--- src/rtl/biriscv_tres_pkg.sv ---
// Shared types and constants for the test-result mailbox: FSM states,
// the passing-signature prefix and the verdict words.
package biriscv_tres_pkg;

    typedef enum logic [1:0] {
        TRES_COLLECT,
        TRES_DUMP,
        TRES_DONE
    } tres_state_t;

    localparam logic [15:0] TRES_SIG_PREFIX   = 16'h600D;
    localparam logic [31:0] TRES_VERDICT_PASS = 32'h600D_600D;
    localparam logic [15:0] TRES_VERDICT_FAIL = 16'hBAD0;

endpackage

--- src/rtl/biriscv_tres_popcount.sv ---
// Combinational population count of the per-test pass vector.
module biriscv_tres_popcount #(
    parameter int WIDTH   = 10,
    parameter int COUNT_W = 8
) (
    input  logic [WIDTH-1:0]   bits,
    output logic [COUNT_W-1:0] count
);

    always_comb begin
        count = '0;
        for (int i = 0; i < WIDTH; i++) begin
            count = count + COUNT_W'(bits[i]);
        end
    end

endmodule

--- src/rtl/biriscv_test_result_mailbox.sv ---
// Store-path mailbox that grades test signatures as they are written and,
// on completion, streams every slot followed by a verdict word.
module biriscv_test_result_mailbox
    import biriscv_tres_pkg::*;
#(
    parameter logic [31:0] BASE_ADDR  = 32'h8000_9000,
    parameter int          NUM_SLOTS  = 12,
    parameter logic [15:0] SIG_PREFIX = TRES_SIG_PREFIX
) (
    input  logic        clk,
    input  logic        rst,
    input  logic        wr_valid_i,
    input  logic [31:0] wr_addr_i,
    input  logic [31:0] wr_data_i,
    output logic        wr_ready_o,
    input  logic        done_i,
    output logic        out_valid_o,
    output logic [31:0] out_data_o,
    output logic        out_last_o,
    input  logic        out_ready_i,
    output logic [7:0]  pass_count_o,
    output logic        all_pass_o,
    output logic        busy_o
);

    localparam int NUM_TESTS = NUM_SLOTS - 2;
    localparam int SLOT_W    = $clog2(NUM_SLOTS);
    localparam int IDX_W     = $clog2(NUM_SLOTS + 1);

    tres_state_t          state;
    logic [31:0]          slot     [NUM_SLOTS];
    logic [31:0]          slot_rd  [NUM_SLOTS];
    logic [NUM_SLOTS-1:0] written;
    logic [NUM_TESTS-1:0] pass;
    logic [NUM_TESTS-1:0] fail_mask;
    logic [IDX_W-1:0]     word_idx;
    logic [IDX_W-1:0]     next_idx;
    logic [31:0]          next_word;
    logic [31:0]          verdict;
    logic [31:0]          wr_offset;
    logic [SLOT_W-1:0]    wr_slot;
    logic                 wr_hit;
    logic                 wr_accept;
    logic [7:0]           pop_count;

    // Unsigned subtraction makes addresses below the base wrap to huge
    // offsets, so one compare covers both window bounds.
    assign wr_offset  = wr_addr_i - BASE_ADDR;
    assign wr_hit     = (wr_offset < 32'(4 * NUM_SLOTS)) && (wr_offset[1:0] == 2'b00);
    assign wr_slot    = wr_offset[SLOT_W+1:2];
    assign wr_ready_o = (state != TRES_DUMP);
    assign wr_accept  = wr_valid_i && wr_ready_o && wr_hit && (state == TRES_COLLECT);

    always_comb begin
        for (int k = 0; k < NUM_SLOTS; k++) begin
            slot_rd[k] = written[k] ? slot[k] : 32'h0;
        end
    end

    always_ff @(posedge clk or negedge rst) begin
        if (!rst) begin
            for (int k = 0; k < NUM_SLOTS; k++) begin
                slot[k] <= '0;
            end
            written <= '0;
            pass    <= '0;
        end else if (wr_accept) begin
            for (int k = 0; k < NUM_SLOTS; k++) begin
                if (wr_slot == SLOT_W'(k)) begin
                    slot[k]    <= wr_data_i;
                    written[k] <= 1'b1;
                end
            end
            for (int k = 0; k < NUM_TESTS; k++) begin
                if (wr_slot == SLOT_W'(k)) begin
                    pass[k] <= (wr_data_i == {SIG_PREFIX, 16'(k + 1)});
                end
            end
        end
    end

    biriscv_tres_popcount #(
        .WIDTH   (NUM_TESTS),
        .COUNT_W (8)
    ) u_popcount (
        .bits  (pass),
        .count (pop_count)
    );

    always_ff @(posedge clk or negedge rst) begin
        if (!rst) begin
            pass_count_o <= '0;
            all_pass_o   <= 1'b0;
        end else begin
            pass_count_o <= pop_count;
            all_pass_o   <= (pop_count == 8'(NUM_TESTS))
                         && (slot_rd[NUM_SLOTS-2] == 32'(NUM_TESTS))
                         && (slot_rd[NUM_SLOTS-1] == 32'(NUM_TESTS));
        end
    end

    assign fail_mask = ~pass;
    assign verdict   = all_pass_o ? TRES_VERDICT_PASS : {TRES_VERDICT_FAIL, 16'(fail_mask)};
    assign next_idx  = word_idx + IDX_W'(1);

    always_comb begin
        next_word = verdict;
        if (next_idx < IDX_W'(NUM_SLOTS)) begin
            next_word = slot_rd[next_idx[SLOT_W-1:0]];
        end
    end

    // Slot 0 bypasses storage so a store landing with done_i is still dumped.
    always_ff @(posedge clk or negedge rst) begin
        if (!rst) begin
            state       <= TRES_COLLECT;
            word_idx    <= '0;
            out_valid_o <= 1'b0;
            out_last_o  <= 1'b0;
            out_data_o  <= '0;
            busy_o      <= 1'b0;
        end else begin
            case (state)
                TRES_COLLECT: begin
                    if (done_i) begin
                        state       <= TRES_DUMP;
                        busy_o      <= 1'b1;
                        out_valid_o <= 1'b1;
                        out_last_o  <= 1'b0;
                        word_idx    <= '0;
                        out_data_o  <= (wr_accept && wr_slot == '0) ? wr_data_i : slot_rd[0];
                    end
                end
                TRES_DUMP: begin
                    if (out_ready_i) begin
                        if (out_last_o) begin
                            state       <= TRES_DONE;
                            busy_o      <= 1'b0;
                            out_valid_o <= 1'b0;
                            out_last_o  <= 1'b0;
                            out_data_o  <= '0;
                        end else begin
                            word_idx   <= next_idx;
                            out_data_o <= next_word;
                            out_last_o <= (next_idx == IDX_W'(NUM_SLOTS));
                        end
                    end
                end
                TRES_DONE: begin
                    state <= TRES_DONE;
                end
                default: begin
                    state <= TRES_COLLECT;
                end
            endcase
        end
    end

endmodule
--- config.mk ---
export PLATFORM = ihp-sg13g2
export DESIGN_NAME = biriscv_test_result_mailbox
export DESIGN_NICKNAME = d
export VERILOG_FILES = /design/src/rtl/biriscv_tres_pkg.sv /design/src/rtl/biriscv_tres_popcount.sv /design/src/rtl/biriscv_test_result_mailbox.sv
export SDC_FILE = /design/constraint.sdc
export NUM_CORES = 1
export LEC_CHECK = 0
export BUFFER_PORTS_ARGS = -buffer_cell sg13g2_buf_2
export CORE_MARGIN = 24
export CORE_UTILIZATION = 61
export CTS_CLUSTER_DIAMETER = 80
export DETAILED_ROUTE_END_ITERATION = 8
export PLACE_DENSITY = 0.83
export SLEW_MARGIN = 20
export SYNTH_ARGS = -nofsm -noshare
export SYNTH_HDL_FRONTEND = slang
export SYNTH_SLANG_ARGS = --single-unit
--- constraint.sdc ---
create_clock -name clk -period 2 [get_ports clk]
set_input_delay 0.1 -clock clk [delete_from_list [all_inputs] [get_ports clk]]
set_output_delay 0.1 -clock clk [all_outputs]
set_load 0.02 [all_outputs]
Word-level counts from Yosys, hierarchy flattened
Cells that the tools add are included.
Widths: inputs -> output; s select.
{"block": "word_totals", "word_cells": 154, "output_inout_bits": 45, "regBits": 455}
{"block": "op_classes", "muxes": 38, "n_addsub": 11, "n_reduce_logical": 27, "magnitude_cmp": 3, "n_eq_ne": 32, "bitwise_logic": 2}
{"op": "$mux 32", "count": 20}
{"op": "$eq 32x31->1 const B", "count": 10}
{"op": "$bmux 32 s4", "count": 1}
{"op": "$add 8x1->8", "count": 8}
{"op": "$eq 32x4->1 const B", "count": 2}
{"op": "$pmux 32 s2", "count": 1}
{"op": "$lt 32x6->1 const B", "count": 1}
{"op": "$sub 32x32->32 const B", "count": 1}
{"op": "$reduce_and 2->1", "count": 12}
{"op": "$eq 4x4->1 const B", "count": 5}
{"op": "$eq 4x3->1 const B", "count": 4}
{"op": "$mux 4", "count": 3}
{"op": "$not 10->10", "count": 1}
{"op": "$eq 4x2->1 const B", "count": 2}
{"op": "$eq 8x4->1 const B", "count": 1}
{"op": "$ne 2x2->1 const B", "count": 4}
{"op": "$pmux 4 s2", "count": 1}
{"op": "$reduce_and 4->1", "count": 2}
{"op": "$logic_and 1x1->1", "count": 7}
{"op": "$mux 1", "count": 6}
{"op": "$mux 2", "count": 3}
{"op": "$pmux 2 s3", "count": 1}
{"op": "$reduce_and 3->1", "count": 2}
{"op": "$ge 5x5->1 const B", "count": 1}
{"op": "other kinds (12)", "count": 14}

Longest topological paths before layout
Gate-level depths: netlist of the first run.
{"block": "depth", "ltp_word": 12, "depth_mapped": 11}

By module
Synthesis of the first run repeated with hierarchy kept, for this count alone.
{"block": "unflattened", "hier_cells": 1971, "hier_area_um2": 40378.3}
{"module": "biriscv_test_result_mailbox", "area_each_um2": 39469.3, "cells_per_inst": 1884, "instances": 1}
{"module": "biriscv_tres_popcount", "area_each_um2": 908.9, "cells_per_inst": 87, "instances": 1}

Worst setup path after synthesis of the first run
Ideal clock, no wire load.
{"block": "synth_path", "path_type": "reg2reg", "from": "register pass[1]", "to": "register all_pass_o", "n_path_buf": 3, "path_stages_with_launch": 11, "arrival_ps": 1354, "slack_ps": 510, "setup_ps": 136, "cell_sequence": "dfrbpq_1 -> buf_16 -> xnor2_1 -> xnor2_1 -> buf_2 -> mux2_1 -> buf_2 -> a221oi_1 -> nand4_1 -> xnor2_1 -> nor4_2"}
{"block": "synth_via", "elab_chain_cells": 12}
{"item": "start, declared", "line": "biriscv_test_result_mailbox.sv:34", "rtl": "logic [NUM_TESTS-1:0] pass;"}
{"item": "start signal, assigned by index", "line": "biriscv_test_result_mailbox.sv:76", "rtl": "pass[k] <= (wr_data_i == {SIG_PREFIX, 16'(k + 1)});"}
{"item": "$add 1x1->2", "line": "biriscv_tres_popcount.sv:13", "rtl": "count = count + COUNT_W'(bits[i]);"}
{"item": "$add 8x1->8 (8 in series)", "line": "biriscv_tres_popcount.sv:13"}
{"item": "$eq 8x4->1", "line": "biriscv_test_result_mailbox.sv:96", "rtl": "all_pass_o <= (pop_count == 8'(NUM_TESTS))"}
{"item": "$logic_and 1x1->1", "line": "biriscv_test_result_mailbox.sv:97", "rtl": "&& (slot_rd[NUM_SLOTS-2] == 32'(NUM_TESTS))"}
{"item": "$logic_and 1x1->1", "line": "biriscv_test_result_mailbox.sv:98", "rtl": "&& (slot_rd[NUM_SLOTS-1] == 32'(NUM_TESTS));"}
{"item": "end signal, assigned", "line": "biriscv_test_result_mailbox.sv:96"}
{"item": "end, declared", "line": "biriscv_test_result_mailbox.sv:22", "rtl": "output logic all_pass_o,"}
No other way between the ends.
A chain may end at the register's enable or synchronous reset.

Final worst setup path of the first run
{"block": "layout_path", "from": "register word_idx[0]", "to": "register out_data_o[8]"}
{"block": "layout_via", "elab_chain_cells": 9}
{"item": "start, declared", "line": "biriscv_test_result_mailbox.sv:36", "rtl": "logic [IDX_W-1:0] word_idx;"}
{"item": "start signal, assigned", "line": "biriscv_test_result_mailbox.sv:143", "rtl": "word_idx <= next_idx;"}
{"item": "$add 4x1->4 (*)", "line": "biriscv_test_result_mailbox.sv:104", "rtl": "assign next_idx = word_idx + IDX_W'(1);"}
{"item": "$not 4->5 (not written as such)", "line": "biriscv_test_result_mailbox.sv:109", "rtl": "next_word = slot_rd[next_idx[SLOT_W-1:0]];"}
{"item": "$bmux 32 s4", "line": "biriscv_test_result_mailbox.sv:109"}
{"item": "$mux 32 (not written as such) (2 in series)", "line": "biriscv_test_result_mailbox.sv:109"}
{"item": "$mux 32 (*)", "line": "biriscv_test_result_mailbox.sv:108", "rtl": "if (next_idx < IDX_W'(NUM_SLOTS)) begin"}
{"item": "$mux 32 (*)", "line": "biriscv_test_result_mailbox.sv:136", "rtl": "if (out_last_o) begin"}
{"item": "$mux 32 (*)", "line": "biriscv_test_result_mailbox.sv:135", "rtl": "if (out_ready_i) begin"}
{"item": "$pmux 32 s2 (*)", "line": "biriscv_test_result_mailbox.sv:123", "rtl": "case (state)"}
{"item": "end signal, assigned", "line": "biriscv_test_result_mailbox.sv:131", "rtl": "out_data_o <= (wr_accept && wr_slot == '0) ? wr_data_i : slot_rd[0];"}
{"item": "end signal, assigned", "line": "biriscv_test_result_mailbox.sv:144", "rtl": "out_data_o <= next_word;"}
{"item": "end, declared", "line": "biriscv_test_result_mailbox.sv:18", "rtl": "output logic [31:0] out_data_o,"}
Every way passes the cells marked *; elsewhere a longest branch is shown, timed or not. The select of a mux whose other input is x is not followed.

==> flow_summary.json, run 1 <==
{
  "dieArea_sq_um": 93460,
  "first_pass_iters": 5,
  "worstSetupStartpointType": "flop",
  "cts.sinks": 451,
  "total_power_mw": 25.29,
  "rr_startpoint": "word_idx[0]$_DFFE_PN0P_",
  "dieHeight_microns": 305.7,
  "avgSynthCellArea_sq_um": 22.26,
  "critPathArrivalTime_ns": 2.18,
  "num_io_pins": 114,
  "viasPerCell": 7.864,
  "routedWlPerCell_microns": 43.10,
  "dp.cells": 2036,
  "final_cell_count_no_fill": 2154,
  "setup_viol": 0,
  "die_w_microns": 305.7,
  "crit-reg2reg-capture": "out_data_o[8]$_DFFE_PN0P_",
  "fin_util": 0.7006,
  "worst_slew_pin_slew_ns": 0.3978,
  "wirelength_microns": 92840,
  "taps": 0,
  "clockRootBuffer": "buf_8",
  "antenna_found_initial": 0,
  "gr-total-overflow": 0,
  "ys.flop_type": "dfrbpq_1",
  "outcome": "complete, but fails checks",
  "slew_violations": 0,
  "drv_fanout": 1,
  "fin_crit_sh": 0.9602,
  "cts_made_buffers": 74,
  "final_nets": 2216,
  "ff2ff_path_depth": 9,
  "port_buffers": 109,
  "clock_skew_ns": 0.008325,
  "syn_inst": 1820,
  "first_global_vias": 16980,
  "vdd_drop_max_uv": 9832,
  "ys_seq_elements": 451,
  "place_area_sq_um": 41390,
  "layout_min_cycle_time_ns": 1.920,
  "hp-class": "primary input to flop",
  "p_per_area_nw_per_um2": 554.0,
  "num_vias": 16940,
  "grt_max_degree": 17,
  "htreeDepth": 4,
  "fin_setup_tns_ns": 0,
  "cts_tree": "built",
  "drive_gt1_frac": 0.1448,
  "clockBufferDepth": 3,
  "clk_latency_ns": 0.40,
  "dpl.hpwl_microns": 66930,
  "fin_area_sq_um": 45650,
  "synth_area_sq_um": 40520,
  "worstHoldPathCells": 4,
  "p_leak_nw": 1630,
  "post-synth-top-area-cell": "dfrbpq_1",
  "hold_end": "written[0]$_DFFE_PN0P_",
  "end_kind": "flop",
  "clk_pin_slew_worst_paths_ns": 0.02,
  "hold_ws_ns": 0.05501,
  "dp_slack_ns": 0.1638,
  "core_area_sq_um": 65160,
  "synthToLayoutAreaGrowth_pct": 12.67,
  "synth_top_area_share": 0.5454,
  "grt_pass1_wl_microns": 137300,
  "fmax_mhz": 520.7,
  "synth.top_cells.by_area": "dfrbpq_1 (55%), mux2_1 (17%), a22oi_1 (5.7%), mux4_1 (3.0%), buf_16 (2.2%)",
  "grt_usage": 0.1266,
  "start_util": 0.6218,
  "worst_slew_margin_rel": 0.8414,
  "ant_nets": 0,
  "num_antenna_cells": 0,
  "yosysMostFrequentCell": "dfrbpq_1",
  "seq_area_frac_synth": 0.5454,
  "violations": "fanout limit",
  "hold_violations": 0,
  "fin_ws_ns": 0.07962,
  "std_cell_rows": 67,
  "synth_warnings": 1,
  "drv_cap": 0,
  "crit_type": "flop to flop",
  "drcViolationCount": 0,
  "place_congestion": 0.5481,
  "synth_cell_type_count": 37,
  "drt-initial-drc-count": 1398,
  "crit_fanout": 8,
  "synth_common_cells": "dfrbpq_1 (451), mux2_1 (374), a22oi_1 (211), buf_1 (122), o21ai_1 (92)",
  "required_ns": 2.26,
  "regToRegSetupSlack_ns": 0.08,
  "holdCritStartpoint": "wr_addr_i[15]"
}
kinds of logic after synthesis:
| group | Yosys count | synth area share |
|---|---|---|
| flops | 451 | 0.5454 |
| mux | 406 | 0.1976 |
| compound gates | 380 | 0.09946 |
| simple gates | 299 | 0.06764 |
| buf+inv | 267 | 0.08394 |
| xor+xnor | 16 | 0.005733 |
| other cells | 1 | 0.0001792 |
how the worst max path moves through the flow:
stage | start | endpoint
after global placement | word_idx[0]$_DFFE_PN0P_ | out_data_o[17]$_DFFE_PN0P_
after global routing | word_idx[0]$_DFFE_PN0P_ | out_data_o[17]$_DFFE_PN0P_
after floorplan | pass[1]$_DFFE_PN0P_ | all_pass_o$_DFF_PN0_
final | word_idx[0]$_DFFE_PN0P_ | out_data_o[8]$_DFFE_PN0P_
after CTS | word_idx[0]$_DFFE_PN0P_ | out_data_o[8]$_DFFE_PN0P_
after detailed placement | word_idx[0]$_DFFE_PN0P_ | out_data_o[0]$_DFFE_PN0P_
final cells by class:
class	count	area, sq um
flip-flops and latches	451	22090
inverters	28	154.2
multi-input cells	1101	15020
repair buffers	487	4672
tie cells	4	29.03
clock buffers	82	3676
clock inverters	1	7.258
fillers	2490	19510
flip-flops by register name, indices dropped and copies added (netlist names):
name / count
out_last_o: 1
all_pass_o: 1
busy_o: 1
word_idx: 4
state: 2
slot: 384
out_data_o: 32
written: 12
pass_count_o: 4
pass: 10
cells in the final DEF, fill, tap and decap left out, drive strengths merged:
cell | netlist | final
xnor2 | 12 | 12
nand3b | 4 | 4
nor4 | 29 | 29
buf | 239 | 534
or3 | 5 | 5
o21ai | 92 | 92
mux4 | 32 | 32
or4 | 4 | 4
and4 | 2 | 2
xor2 | 4 | 4
dlygate4sd3 | 0 | 35
a22oi | 211 | 211
or2 | 7 | 7
nand2 | 84 | 84
nor2 | 51 | 51
nand2b | 26 | 26
nand4 | 15 | 15
mux2 | 374 | 374
a221oi | 35 | 35
and3 | 3 | 3
and2 | 27 | 27
tielo | 1 | 4
nor3 | 10 | 10
a21o | 3 | 3
nor2b | 20 | 20
dfrbpq | 451 | 451
a21oi | 39 | 39
nand3 | 12 | 12
inv | 28 | 29
metal layers:
metal   wire length (microns)  track usage
Metal4                   6200     0.007386
Metal2                  44140       0.3040
Metal5                     40            0
Metal3                  42460       0.2055
power by group:
| group | switching, mW | internal [mW] |
|---|---|---|
| sequential | 0.119 | 12.5 |
| combinational | 2.14 | 1.79 |
| clock | 2.86 | 5.88 |
what timing repair did:
action | CTS | global route
resized for setup | 0 | 1
hold endpoints to repair | 146 | 0
endpoints found under the setup margin | 0 | 3
hold buffers | 35 | 0
setup buffers | 0 | 0
worst max-delay path, stage by stage, from the launching register on:
cell and delay (ns):
dfrbpq_1 0.24, buf_4 0.14, nor2b_1 0.19, buf_2 0.18, buf_1 0.24, a22oi_1 0.13
mux4_1 0.25, o21ai_1 0.18, a22oi_1 0.12, o21ai_1 0.11
(Power assumes the default switching activity.)
==> run 2, diff against run 1 <==
Settings changed: RECOVER_POWER from default to 50.
==> run 2 against run 1 <==
  * The flow still finishes with violations (fanout limit)
  * Clock skew barely moved
  * Via count fell by 0.52%
  * Design area shrank 0.24%
  * Global-route usage stayed put
  * Critical path depth rose by 1
  * Clock power about the same
  * Routed wire length about the same
  * Combinational power decreased by 1%
  * Sequential share of layout area grew 0.12 points
  * Sequential power barely moved
  * Flip-flop and latch count unchanged
  * Core utilization is 0.17 points lower
  * Highest routed layer unchanged
==> flow_summary.json, run 2 (synthesis gave the netlist of run 1 again) <==
{
  "comb_power_share": 0.154,
  "drv_cap": 0,
  "fin_setup_tns_ns": 0,
  "clk_pin_slew_worst_paths_ns": 0.02,
  "clock_skew_ns": 0.008014,
  "startpoint": "word_idx[0]$_DFFE_PN0P_",
  "worstSetupEndpoint": "out_data_o[17]$_DFFE_PN0P_",
  "first_pass_iters": 5,
  "worstSetupStartpointType": "flop",
  "path_cells": "buf_4, buf_1, and2_1, buf_1, a22oi_1, nor2_1, a221oi_1, o21ai_1, a22oi_1, o21ai_1",
  "gr-max-usage-layer": "Metal2",
  "wirelength_microns": 92760,
  "start_util": 0.6218,
  "postCtsSetupRepairBufs": 0,
  "std_cell_rows": 67,
  "p_per_area_nw_per_um2": 554.4,
  "viasPerCell": 7.824,
  "cp_slowest_cell": "dfrbpq_1",
  "drt-initial-drc-count": 1385,
  "ant_nets": 0,
  "worst_slew_margin_rel": 0.8368,
  "drv_fanout": 1,
  "final_nets": 2216,
  "hp-class": "primary input to flop",
  "cp_top_family": "compound AO/OA/AOI/OAI gates",
  "drcViolationCount": 0,
  "synthToLayoutAreaGrowth_pct": 12.40,
  "first_global_vias": 16980,
  "worst_slew_pin_slew_ns": 0.4093,
  "antenna_found_initial": 0,
  "clk_latency_ns": 0.40,
  "grt_pass1_wl_microns": 137300,
  "pwr-share-clk": 0.346,
  "rr_startpoint": "word_idx[0]$_DFFE_PN0P_",
  "dpl.hpwl_microns": 66930,
  "grt_use_metal3": 0.2055,
  "num_antenna_cells": 0,
  "largest_reg_flops": 384,
  "dieHeight_microns": 305.7,
  "hold_violations": 0,
  "num_io_pins": 114,
  "slew_violations": 0,
  "grt_usage": 0.1266,
  "layout_commonest_cell": "dfrbpq_1",
  "cp_num_cells": 10,
  "switchingPower_mw": 5.112,
  "p_seq_frac": 0.500,
  "gr-total-overflow": 0,
  "htreeDepth": 4,
  "fmax_mhz": 517.4,
  "cp_num_buf_inv": 3,
  "core_area_sq_um": 65160,
  "vdd_drop_max_uv": 9838,
  "grtUsagemetal2": 0.3040,
  "clockRootBuffer": "buf_8",
  "port_buffers": 109,
  "fin_area_sq_um": 45540,
  "routedWlPerCell_microns": 43.06,
  "crit_type": "flop to flop",
  "place_congestion": 0.5481,
  "clockBufferDepth": 3,
  "outcome": "complete, but fails checks",
  "die_w_microns": 305.7,
  "critical_path.max_stage_delay_ns": 0.26,
  "grtUsagemetal4": 0.007386,
  "place_area_sq_um": 41390,
  "crit-reg2reg-capture": "out_data_o[17]$_DFFE_PN0P_",
  "drive_gt1_frac": 0.1226,
  "dieArea_sq_um": 93460,
  "internal_power_mw": 20.13,
  "fin_crit_sh": 0.9664,
  "setup_viol": 0,
  "violations": "fanout limit",
  "ff2ff_path_depth": 10,
  "critPathArrivalTime_ns": 2.20,
  "cts.sinks": 451,
  "p_leak_nw": 1628,
  "taps": 0,
  "layout_common_cells": "dfrbpq_1 (451), mux2_1 (374), buf_1 (289), a22oi_1 (211), buf_2 (121)",
  "cts_made_buffers": 74,
  "regToRegSetupSlack_ns": 0.07,
  "regMostFlops": "slot",
  "cts_tree": "built",
  "end_kind": "flop",
  "fillers": 2523,
  "num_vias": 16850,
  "crit_fanout": 8,
  "grt_max_degree": 17,
  "layout_min_cycle_time_ns": 1.933,
  "required_ns": 2.27,
  "reg_top3": "slot: 384 flops, out_data_o: 32 flops, written: 12 flops",
  "swShare": 0.2025
}
## run 2: changes by cell type in the layout (fill, tap and decap cells not counted)
cell / previous run / this run
buf_1: 242 / 289
buf_2: 166 / 121
buf_4: 22 / 21
buf_8: 24 / 23
nand2_1: 78 / 79
nand2_2: 6 / 5
## run 2: layer usage
layer	up-vias	wire (microns)
Metal3	868	42390
Metal4	12	6125
Metal1	7685	-
Metal5	-	76
Metal2	8287	44160
## run 2: power groups by stage
stage | Combinational, mW | Sequential [mW] | Clock [mW]
final | 3.88 | 12.6 | 8.75
after floorplan | 2.41 | 12.7 | 0
after global routing | 4.07 | 12.6 | 9.02
after detailed placement | 3.76 | 12.7 | 0
after global placement | 3.70 | 12.7 | 0
after CTS | 3.86 | 12.6 | 8.67
## run 2: worst min path at each step
stage,cells after the start,to,from,slack [ns]
after detailed placement,2,out_data_o[29]$_DFFE_PN0P_,out_data_o[29]$_DFFE_PN0P_,0.28
after global routing,4,written[0]$_DFFE_PN0P_,wr_addr_i[15],0.04
after floorplan,0,all_pass_o$_DFF_PN0_,rst,0.20
final,4,slot[224]$_DFFE_PN0P_,wr_addr_i[3],0.06
after global placement,2,out_data_o[29]$_DFFE_PN0P_,out_data_o[29]$_DFFE_PN0P_,0.27
after CTS,4,pass[1]$_DFFE_PN0P_,wr_addr_i[3],0.005
## run 2: final cells by class
type,instances,area (sq um),area share
sequential,451,22090,0.4851
multi-input combinational,1101,15010,0.3297
timing repair buffer,487,4567,0.1003
clock buffer,82,3676,0.08072
inverter,28,154.2,0.003386
tie,4,29.03,0.0006375
clock inverter,1,7.258,0.0001594
## run 2: tightest hold or removal path, cell delays in order
cell	delay, ns
buf_2	0.09
nor2_2	0.09
nand2_1	0.07
o21ai_1	0.06
## run 2: per-stage QoR
step / total power [mW] / hold WS, ns / setup slack, ns / utilization / std cells
CTS: 25.15 / 0.005241 / 0.1267 / 0.7005 / 2154
finish: 25.25 / 0.05513 / 0.06722 / 0.6989 / 2154
detailed placement: 16.47 / 0.2763 / 0.1638 / 0.6352 / 2036
global route: 25.72 / 0.03818 / -0.006841 / 0.6989 / 2154
global placement: 16.40 / 0.2713 / 0.1928 / 0.6352 / 2036
floorplan: 15.16 / 0.1970 / 0.5102 / - / 1823
## run 2: repair_timing
item | in CTS | in global routing
gates resized for setup | 0 | 1
endpoints found under the hold margin | 146 | 0
setup endpoints to repair | 0 | 3
hold buffers | 35 | 0
==> run 3, diff against run 2 <==
Settings changed: SETUP_SLACK_MARGIN from default to 0.4, SLEW_MARGIN 20 to 40.
==> run 3 against run 2 <==
  * Via count is 8.8% higher
  * The flow still finishes with violations (fanout limit)
  * Sequential power about the same
  * Combinational power increased by 13%
  * Power grew 2.3%
  * Fmax rose by 15%
  * Hold slack better by 0.013 ns
==> flow_summary.json, run 3 (synthesis gave the netlist of run 1 again) <==
{
  "outcome": "complete, but fails checks",
  "violations": "fanout limit",
  "vdd_drop_max_uv": 13530,
  "die_w_microns": 305.7,
  "layout_common_cells": "dfrbpq_1 (441), mux2_1 (373), buf_1 (297), a22oi_1 (211), buf_2 (126)",
  "worstSetupEndpoint": "out_data_o[29]$_DFFE_PN0P_",
  "largest_reg_flops": 384,
  "slew_violations": 0,
  "dieHeight_microns": 305.7,
  "cp_top_family": "compound AO/OA/AOI/OAI gates",
  "wirelength_microns": 103400,
  "startpoint": "word_idx[0]$_DFFE_PN0P_",
  "p_seq_frac": 0.489,
  "drt-initial-drc-count": 1742,
  "critical_path.max_stage_delay_ns": 0.21,
  "crit-reg2reg-capture": "out_data_o[29]$_DFFE_PN0P_",
  "total_power_mw": 25.82,
  "end_kind": "flop",
  "fin_area_sq_um": 47440,
  "hp-class": "primary input to flop",
  "routedWlPerCell_microns": 46.20,
  "path_cells": "buf_8, and2_1, nor2b_2, buf_2, buf_2, a221oi_1, a22oi_1, a22oi_1, o21ai_1",
  "cts_tree": "built",
  "rr_startpoint": "word_idx[0]$_DFFE_PN0P_",
  "rsz0062_at_grt": "yes",
  "dr_wl_metal3_microns": 44330,
  "worst_slew_pin_slew_ns": 0.3849,
  "p_per_area_nw_per_um2": 544.3,
  "std_cell_rows": 67,
  "cts.sinks": 451,
  "clock_skew_ns": 0.006639,
  "grt_max_degree": 17,
  "critPathArrivalTime_ns": 1.95,
  "swShare": 0.2090,
  "switchingPower_mw": 5.398,
  "cts_made_buffers": 74,
  "core_area_sq_um": 65160,
  "dp.cells": 2036,
  "cp_slowest_cell": "dfrbpq_2",
  "grt_usage": 0.1288,
  "start_util": 0.6218,
  "num_vias": 18330,
  "fin_crit_sh": 0.8402,
  "drive_gt1_frac": 0.1720,
  "htreeDepth": 4,
  "first_pass_iters": 5,
  "cp_num_buf_inv": 3,
  "taps": 0,
  "ant_nets": 0,
  "crit_fanout": 8,
  "drv_fanout": 1,
  "final_cell_count_no_fill": 2239,
  "fin_setup_tns_ns": 0,
  "holdCritStartpoint": "wr_addr_i[3]",
  "dp_slack_ns": 0.1638,
  "dieArea_sq_um": 93460,
  "internal_power_mw": 20.42,
  "clk_pin_slew_worst_paths_ns": 0.03,
  "layout_min_cycle_time_ns": 1.680,
  "place_congestion": 0.5481,
  "clk_latency_ns": 0.40,
  "clockBufferDepth": 3,
  "place_area_sq_um": 41390,
  "wl_metal4_microns": 11990,
  "drcViolationCount": 0,
  "port_buffers": 109,
  "num_antenna_cells": 0,
  "setup_viol": 0,
  "final_nets": 2301,
  "dpl.hpwl_microns": 66930,
  "crit_type": "flop to flop",
  "drv_cap": 0,
  "grt_pass1_wl_microns": 139300,
  "required_ns": 2.27,
  "clockRootBuffer": "buf_8",
  "worst_slew_margin_rel": 0.8465,
  "wl_metal2_microns": 46860,
  "hold_violations": 0,
  "worstSetupStartpointType": "flop",
  "synthToLayoutAreaGrowth_pct": 17.10,
  "p_leak_nw": 1585,
  "regToRegSetupSlack_ns": 0.32,
  "comb_power_share": 0.170,
  "regMostFlops": "slot",
  "cp_num_cells": 9,
  "fmax_mhz": 595.1,
  "pwr-share-clk": 0.341,
  "ff2ff_path_depth": 9,
  "reg_top3": "slot: 384 flops, out_data_o: 32 flops, written: 12 flops",
  "num_io_pins": 114,
  "viasPerCell": 8.188,
  "fin_ws_ns": 0.3195,
  "first_global_vias": 17160,
  "layout_commonest_cell": "dfrbpq_1",
  "gr-total-overflow": 0,
  "antenna_found_initial": 0
}
==> run 3: cell types whose count changed in the layout (fill, tap and decap cells not counted), moves of 10 or more <==
cell	previous run	this run
and2_2	0	12
buf_16	80	93
dfrbpq_2	0	10
and2_1	27	15
dfrbpq_1	451	441
buf_8	23	47
buf_4	21	57
==> run 3: worst reg2reg max path, delay by kind of cell, from the launching register on <==
kind / cells / stage delay, ns
and+or+nand+nor: 2 / 0.42
AOI/OAI and AO/OA: 4 / 0.51
DFF: 1 / 0.21
buffers and inverters: 3 / 0.40
==> run 3: metal layers <==
layer | track usage | part of all wire | vias to the layer above
Metal5 | 0.0002932 | 0.0026 | -
Metal4 | 0.008526 | 0.12 | 45
Metal3 | 0.2062 | 0.43 | 1550
Metal2 | 0.3113 | 0.45 | 8875
Metal1 | - | - | 7863
==> run 3: area by class of cell <==
class	count	area [sq um]
repair buffers	572	6332
flip-flops and latches	451	22110
clock buffers	82	3676
clock inverters	1	7.258
inverters	28	154.2
tie cells	4	29.03
multi-input cells	1101	15130
fillers	2268	17710
==> run 3: how the worst min path moves through the flow <==
| stage | end | cells past startpoint |
|---|---|---|
| after global routing | pass[1]$_DFFE_PN0P_ | 4 |
| after global placement | out_data_o[29]$_DFFE_PN0P_ | 2 |
| after floorplan | all_pass_o$_DFF_PN0_ | 0 |
| final | pass[1]$_DFFE_PN0P_ | 4 |
| after CTS | pass[1]$_DFFE_PN0P_ | 4 |
| after detailed placement | out_data_o[29]$_DFFE_PN0P_ | 2 |
==> run 3: metrics by stage <==
stage	utilization	hold WS, ns
detailed placement	0.6352	0.2763
finish	0.7281	0.06775
floorplan	-	0.1970
global route	0.7281	0.04627
global placement	0.6352	0.2713
CTS	0.7077	0.004109
==> run 3: power groups by stage <==
stage | clock network, mW | logic, mW | registers [mW]
detailed placement | 0 | 3.76 | 12.7
floorplan | 0 | 2.41 | 12.7
global placement | 0 | 3.70 | 12.7
finish | 8.82 | 4.38 | 12.6
CTS | 8.67 | 3.94 | 12.6
global route | 9.06 | 4.53 | 12.6
==> run 3: timing repair <==
action                     CTS  global route
setup endpoints to repair  339           326
hold endpoints to repair   146             0
setup buffers               22            64
gates cloned                 0             0
resized for setup           74           148
pin swaps                   16            37
hold buffers                34             0
